## src/rtl/square_calc_pkg.sv

```systemverilog
// -----------------------------------------------------------------------------
// square_calc_pkg
// Shared definitions for the iterative fixed-point squarer (square_calc).
//   - state_t      : controller states (IDLE, CALC, DONE)
//   - W, PROD_W    : operand width (Q4.8 -> 12 bits) and product width (Q8.16)
//   - frac_to_int(): reduces a Q8.16 product to its 8-bit integer part
// Optional build macro: SQUARE_CALC_ROUND_EN
//   defined   -> frac_to_int rounds half-up on the first fraction bit and
//                saturates at all-ones
//   undefined -> frac_to_int truncates (no rounding adder exists)
// -----------------------------------------------------------------------------
package square_calc_pkg;

  localparam int SQ_W_INT  = 4;
  localparam int SQ_W_FRAC = 8;
  localparam int W         = SQ_W_INT + SQ_W_FRAC;
  localparam int PROD_W    = 2 * W;
  localparam int INT_W     = 2 * SQ_W_INT;

  typedef enum logic [1:0] {
    IDLE = 2'd0,
    CALC = 2'd1,
    DONE = 2'd2
  } state_t;

  function automatic logic [INT_W-1:0] frac_to_int(input logic [PROD_W-1:0] prod);
`ifdef SQUARE_CALC_ROUND_EN
    logic [INT_W:0] sum;
    // Half-up rounding: add the MSB of the fraction field; a carry out of the
    // integer field means the rounded value no longer fits, so clamp.
    sum = {1'b0, prod[PROD_W-1:2*SQ_W_FRAC]} + {{INT_W{1'b0}}, prod[2*SQ_W_FRAC-1]};
    return sum[INT_W] ? {INT_W{1'b1}} : sum[INT_W-1:0];
`else
    return prod[PROD_W-1:2*SQ_W_FRAC];
`endif
  endfunction

endpackage

```

## src/rtl/square_calc_dp.sv

```systemverilog
// -----------------------------------------------------------------------------
// square_calc_dp
// Shift-add datapath of the squarer: one multiplier bit per clock.
// Ports:
//   clk    in   rising-edge clock
//   rst_n  in   asynchronous active-low reset
//   load   in   capture operand, clear accumulator and bit counter
//   step   in   process multiplier bit [counter], advance counter
//   in     in   operand (OPW bits)
//   last   out  counter is on the final bit (OPW-1)
//   acc    out  running product (2*OPW bits)
// -----------------------------------------------------------------------------
module square_calc_dp
  import square_calc_pkg::*;
#(
  parameter int OPW = W
) (
  input  logic             clk,
  input  logic             rst_n,
  input  logic             load,
  input  logic             step,
  input  logic [OPW-1:0]   in,
  output logic             last,
  output logic [2*OPW-1:0] acc
);

  localparam int CNT_W = $clog2(OPW);

  // Multiplicand and multiplier are the same value when squaring, so a single
  // operand register serves as both.
  logic [OPW-1:0]   opnd_reg;
  logic [CNT_W-1:0] cnt_reg;
  logic [2*OPW-1:0] acc_reg;
  logic [2*OPW-1:0] partial;

  assign partial = {{OPW{1'b0}}, opnd_reg} << cnt_reg;

  always_ff @(posedge clk or negedge rst_n) begin
    if (!rst_n) begin
      opnd_reg <= '0;
      cnt_reg  <= '0;
      acc_reg  <= '0;
    end else if (load) begin
      opnd_reg <= in;
      cnt_reg  <= '0;
      acc_reg  <= '0;
    end else if (step) begin
      // Sum of all partials is opnd^2 < 2^(2*OPW): the add cannot overflow.
      if (opnd_reg[cnt_reg]) begin
        acc_reg <= acc_reg + partial;
      end
      cnt_reg <= cnt_reg + 1'b1;
    end
  end

  assign last = (cnt_reg == CNT_W'(OPW - 1));
  assign acc  = acc_reg;

endmodule

```

## src/rtl/square_calc.sv

```systemverilog
// -----------------------------------------------------------------------------
// square_calc
// Iterative squarer for Q4.8 roots (low 12 bits of a 16-bit container).
// Produces the Q8.16 square and its 8-bit integer part with a
// start/busy/done handshake; one operand bit is processed per clock.
// Ports:
//   clk      in   rising-edge clock
//   rst_n    in   asynchronous active-low reset
//   start    in   square request, honoured only in IDLE or DONE
//   in       in   16-bit container, Q4.8 root in in[11:0]
//   busy     out  registered: high for the 12 cycles following acceptance
//   done     out  one-cycle pulse, out_prod/out_int valid from this cycle
//   out_prod out  Q8.16 square, held until the next done
//   out_int  out  integer part of the square
// Build macro: SQUARE_CALC_ROUND_EN selects rounded (saturating) out_int
// instead of truncated; see square_calc_pkg::frac_to_int.
// -----------------------------------------------------------------------------
module square_calc
  import square_calc_pkg::*;
#(
  parameter int W_INT  = SQ_W_INT,
  parameter int W_FRAC = SQ_W_FRAC
) (
  input  logic                       clk,
  input  logic                       rst_n,
  input  logic                       start,
  input  logic [15:0]                in,
  output logic                       busy,
  output logic                       done,
  output logic [2*(W_INT+W_FRAC)-1:0] out_prod,
  output logic [2*W_INT-1:0]          out_int
);

  localparam int OPW = W_INT + W_FRAC;

  state_t           state_reg;
  state_t           state_next;
  logic             load;
  logic             step;
  logic             last;
  logic [2*OPW-1:0] acc;

  square_calc_dp #(
    .OPW (OPW)
  ) u_dp (
    .clk   (clk),
    .rst_n (rst_n),
    .load  (load),
    .step  (step),
    .in    (in[OPW-1:0]),
    .last  (last),
    .acc   (acc)
  );

  always_ff @(posedge clk or negedge rst_n) begin
    if (!rst_n) begin
      state_reg <= IDLE;
    end else begin
      state_reg <= state_next;
    end
  end

  always_comb begin
    state_next = state_reg;
    load       = 1'b0;
    step       = 1'b0;
    case (state_reg)
      IDLE: begin
        if (start) begin
          load       = 1'b1;
          state_next = CALC;
        end
      end
      CALC: begin
        step = 1'b1;
        if (last) begin
          state_next = DONE;
        end
      end
      DONE: begin
        // A start here restarts straight into CALC, skipping IDLE.
        if (start) begin
          load       = 1'b1;
          state_next = CALC;
        end else begin
          state_next = IDLE;
        end
      end
      default: state_next = IDLE;
    endcase
  end

  // Outputs are registered from the current state, so they trail the state
  // by one clock. Results are published together with the done pulse, after
  // busy has already dropped, which keeps them stable for the whole busy window.
  always_ff @(posedge clk or negedge rst_n) begin
    if (!rst_n) begin
      busy     <= 1'b0;
      done     <= 1'b0;
      out_prod <= '0;
      out_int  <= '0;
    end else begin
      busy <= (state_reg == CALC);
      done <= (state_reg == DONE);
      if (state_reg == DONE) begin
        out_prod <= acc;
        out_int  <= frac_to_int(acc);
      end
    end
  end

endmodule

```

## config.mk

```make
export PLATFORM = asap7
export DESIGN_NAME = square_calc
export DESIGN_NICKNAME = d
export VERILOG_FILES = /design/src/rtl/square_calc_pkg.sv /design/src/rtl/square_calc_dp.sv /design/src/rtl/square_calc.sv
export SDC_FILE = /design/constraint.sdc
export NUM_CORES = 1
export LEC_CHECK = 0
export BUFFER_PORTS_ARGS = -buffer_cell BUFx2_ASAP7_75t_R
export CAP_MARGIN = 10
export CORE_MARGIN = 0.75
export CORE_UTILIZATION = 30
export CORNER = TC
export CTS_CLUSTER_SIZE = 12
export DETAILED_ROUTE_END_ITERATION = 10
export GPL_ROUTABILITY_DRIVEN = 0
export SLEW_MARGIN = 20
export SYNTH_ARGS = -nofsm -noshare
export SYNTH_HDL_FRONTEND = slang
export SYNTH_SLANG_ARGS = --single-unit
```

## constraint.sdc

```tcl
# times in ps, capacitances in fF
create_clock -name clk -period 1280 [get_ports clk]
set_clock_uncertainty 20 [all_clocks]
set_input_delay 256 -clock clk [delete_from_list [all_inputs] [get_ports clk]]
set_output_delay 256 -clock clk [all_outputs]
set_load 3 [all_outputs]
```

Word level (Yosys, flattened, before mapping). Index checks and enable logic that the tools add are counted.

Input bits: 19. Bits in registers: 76. Word-level logic and storage cells: 37. Output and inout bits: 34.

Reductions and logical operators: 6. Multiplexer cells: 14. $add $sub $neg: 2. Shift operators: 1. Magnitude comparators: 1. Equal/unequal tests: 5.

Operators with widths (number): 24-bit two-way mux (3); 24-bit adder (1); 12-bit by 4-bit << shifter with 24-bit output (1); 4-bit two-way mux (2); 2-bit one-hot mux with 3 select lines (1); 4-bit by 5-bit less-than comparator with 1-bit output (second input constant) (1); 1-bit two-way mux (5); 4-bit by 1-bit adder with 4-bit output (second input constant) (1); 1-bit binary-select mux with 4-bit select (1); 4-bit == test (second input constant) (1); 2-bit two-way mux (2); 2-bit != test (second input constant) (2); 2-bit AND reduction (2); 2-bit nonzero test (2); 2-bit by 1-bit == test with 1-bit output (second input constant) (1); 2-bit == test (second input constant) (1); 2-bit zero test (1); 2-bit OR reduction (1).

Longest topological paths before layout.
Depth in word-level cells: 5. Gate-level depth with buffers: 17. Mapped depth without buffers: 16.

Hierarchy. From an unflattened synthesis, not the netlist that was laid out.

Cell total of the unflattened synthesis: 699. Area, all modules: 91.387 µm².

By module, submodules not included: square_calc_dp (cells an instance 572, area each 73.031 µm², seq. area each 15.163 µm², instances 1); square_calc (cells an instance 127, area each 18.356 µm², seq. area each 10.614 µm², instances 1).

Least setup slack after synthesis. Ideal clock, no wire load.

Path kind: flip-flop to flip-flop. Start point: reg u_dp.cnt_reg[3]. End point: reg u_dp.acc_reg[22] (netlist: u_dp.acc[22]). Arrival time: 542.4 ps. Clock period less this slack: 584.1 ps. Setup time: 21.7 ps. Slack: 695.9 ps. Cell stages (with the launch flop): 18. Required time: 1238.3 ps. Cell sequence: DFFASRHQNx1 BUFx2 BUFx2 BUFx2 AND2x2 FAx1 INVx1 AND2x2 OA221x2 AO221x1 AO221x1 AND4x1 OR3x1 AO31x2 AO21x2 NAND3x1 AND5x1 AO221x1.

Longest elaborated chain between the ends: 5.

RTL lines: start: declaration (RTL line square_calc_dp.sv:32) `logic [CNT_W-1:0] cnt_reg;`; start signal: assignment (RTL line square_calc_dp.sv:52) `cnt_reg <= cnt_reg + 1'b1;`; 12-bit by 4-bit << shifter with 24-bit output (RTL line square_calc_dp.sv:36) `assign partial = {{OPW{1'b0}}, opnd_reg} << cnt_reg;`; 24-bit adder (RTL line square_calc_dp.sv:50) `acc_reg <= acc_reg + partial;`; 24-bit two-way mux (RTL line square_calc_dp.sv:49) `if (opnd_reg[cnt_reg]) begin`; 24-bit two-way mux (RTL line square_calc_dp.sv:47) `end else if (step) begin`; 24-bit two-way mux (RTL line square_calc_dp.sv:43) `end else if (load) begin`; end signal: assignment (RTL line square_calc_dp.sv:50); end: declaration (RTL line square_calc_dp.sv:33) `logic [2*OPW-1:0] acc_reg;`.

Several ways; a longest one is shown, not always the timed one. The select of a mux whose other input is x is not followed. A chain may end at the register's enable or synchronous reset.

Worst setup path after layout.
Start point: reg u_dp.cnt_reg[2]. End point: reg u_dp.acc_reg[22] (netlist: u_dp.acc[22]).

Same word-level chain as after synthesis.

==> impl_metrics.tcl <==
set metrics [dict create \
    status "complete, no violations" \
    path_buf_inv 1 \
    ys_ff_latch 68 \
    crit_chain "INVx1, OA211x2, OR3x1, AO31x2, OA211x2, OR4x1, OR3x1, AO31x2, AO21x2, NAND3x1, AND5x1, AO221x1" \
    worst_path_largest_cell_delay_ps 138 \
    drive_gt1_frac 0.3655 \
    fillers 1374 \
    drc 0 \
    grt_setup_unrepaired "no" \
    path_class "flop to flop" \
    fmax_ghz 1.409 \
    fin_crit_sh 0.5545 \
    largest_reg_flops 24 \
    die_w_um 18.28 \
    clock-sinks 68 \
    overflow 0 \
    fin_crit_ps 709.8 \
    cts_hold_buf 0 \
    area_growth_pct 9.981 \
    cts_made_buffers 9 \
    dieArea_um2 334.0 \
    cts_max_level 3 \
    ys_top_cells_by_count "73 x INVx1, 68 x DFFASRHQNx1, 54 x OA21x2, 47 x AND3x1, 43 x AO21x1" \
    maxCapViolations 0 \
    rows 61 \
    tightestPinTransition_ps 229.7 \
    grt_pass1_wl_um 2883 \
    clkLatencyLatePin_ps 65 \
    netlist_area_um2 84.43 \
    cts_root_buf "BUFx4" \
    wl_per_cell_um 2.127 \
    start_util 0.3062 \
    synthDistinctLibCells 40 \
    rrSetupSlack_ps 570 \
    worst_setup_path_end_kind "flop" \
    ys_seq_area_frac 0.3053 \
    setup_viol 0 \
    track_usage 0.06698 \
    drt.antenna.violating_nets 0 \
    setup_tns_ps 0 \
    cts.clk_slew.worst_paths_ps 24 \
    start_kind "flop" \
    synth_top_area_share 0.3053 \
    path_max_fanout 23 \
    cp-endpoint "u_dp.acc[22]" \
    hold_viol 0 \
    post-cts-setup-buffers 0 \
    path_depth 12 \
    slowest_stage "DFFASRHQNx1" \
    r2r_cells 12 \
    totalWireLength_um 1848 \
    hp-class "flop to flop" \
    async_flop_share 1.000 \
    coreArea_um2 275.7 \
    io_pins 53 \
    final_max_slew_viol_count 0 \
    die_y_um 18.28 \
    finish.net_count 762 \
    ys.flop_type "DFFASRHQNx1" \
    crit_arrival_ps 739 \
    cts_tree "built" \
    dp_hpwl_um 1354 \
    worstPathRequired_ps 1309 \
    via_per_inst 7.333 \
    num_vias 6372 \
    clockBufferDepth 2 \
    cts_resized 0 \
    syn_inst 655 \
    dr.pass1.iters 4 \
    grt_max_degree 69 \
    slew_headroom 0.2822 \
    yosysWarningCount 1 \
    synth_top_area_cell "DFFASRHQNx1" \
    crit_start "u_dp.cnt_reg[2]" \
    port_buffers 48 \
    r2r-end "u_dp.acc[22]" \
    synth.most_common_cell "INVx1" \
    ys_top_cells_by_area "DFFASRHQNx1 31%, OA21x2 6.5%, OA211x2 5.2%, XNOR2x2 4.9%, AND3x1 4.9%" \
    holdWs_ps 36.43 \
    syn_avg_cell_area_um2 0.1289 \
    grt_pass1_vias 5481 \
    r2r-start "u_dp.cnt_reg[2]" \
    drt_iter0_drc 175 \
    n_antenna_cell 0 \
    critical-path-top-delay-family "compound AO/OA/AOI/OAI gates" \
]
[worst register-to-register path, stage delays in order, from the launching register on]
cell and delay (ps):
DFFASRHQNx1 138, INVx1 119, OA211x2 88, OR3x1 37
AO31x2 28, OA211x2 40, OR4x1 41, OR3x1 38
AO31x2 27, AO21x2 32, NAND3x1 21, AND5x1 43
AO221x1 22
[cell usage in the layout, fill, tap and decap left out, drive strengths merged, types with 17 or more instances in the layout]
cell	Yosys	final
INV	73	78
NOR2	20	20
AO21	44	44
OA211	38	38
BUF	44	64
AND3	47	47
XNOR2	26	26
OR3	40	40
NAND2	32	32
TIEHI	1	68
DFFASRHQN	68	68
OAI21	17	17
OA21	54	54
AND2	29	29
[routing by layer]
layer | routed length (um) | up-vias | GRT usage
M7 | 0 | - | 0
M1 | - | 2429 | -
M3 | 831 | 355 | 0.1238
M4 | 151 | 20 | 0.01776
M5 | 26 | 0 | 0.01177
M6 | 0 | 0 | 0
M2 | 838 | 3568 | 0.1751
[area by class of cell]
type,instances,area [um2],area share
flip-flops and latches,68,25.78,0.2776
well taps,122,3.558,0.03831
inverters,73,3.193,0.03439
clock inverters,5,0.4228,0.004553
multi-input cells,469,51.80,0.5579
repair buffers,53,3.937,0.04239
tie cells,68,2.974,0.03203
clock buffers,11,1.196,0.01287
[cell families (layout without fill, tap and decap cells)]
family          count (synthesis)  in the layout  synth area share
simple gates                  207            207            0.2238
fa+ha+maj                      11             11           0.01796
flops                          68             68            0.3053
xor+xnor                       34             34           0.06458
compound gates                217            217            0.3072
other cells                     1             68         0.0005180
buf+inv                       117            142           0.08064
[how the worst min path moves through the flow]
| stage | endpoint | startpoint | depth (start not counted) | slack (ps) |
|---|---|---|---|---|
| 6_report | u_dp.acc[1] | u_dp.acc[1] | 1 | 36 |
| 3_5_place_dp | u_dp.acc[1] | u_dp.acc[1] | 1 | 37 |
| 2_1_floorplan | u_dp.acc[1] | u_dp.acc[1] | 1 | 35 |
| 3_3_place_gp | u_dp.acc[1] | u_dp.acc[1] | 1 | 37 |
| 4_1_cts | u_dp.acc[1] | u_dp.acc[1] | 1 | 37 |
| 5_1_grt | u_dp.acc[1] | u_dp.acc[1] | 1 | 38 |
[through the flow]
step | worst slack, ps | util | cells | cell area, um2
2_1_floorplan | 695.9 | - | 722 | 87.36
3_3_place_gp | 580.0 | 0.3309 | 853 | 91.24
3_5_place_dp | 579.5 | 0.3309 | 853 | 91.24
4_1_cts | 579.2 | 0.3368 | 869 | 92.86
5_1_grt | 555.8 | 0.3368 | 869 | 92.86
6_report | 570.2 | 0.3368 | 869 | 92.86
Power is not shown: default switching activity piles up to over one toggle a cycle in this logic, so the estimate is an artifact.
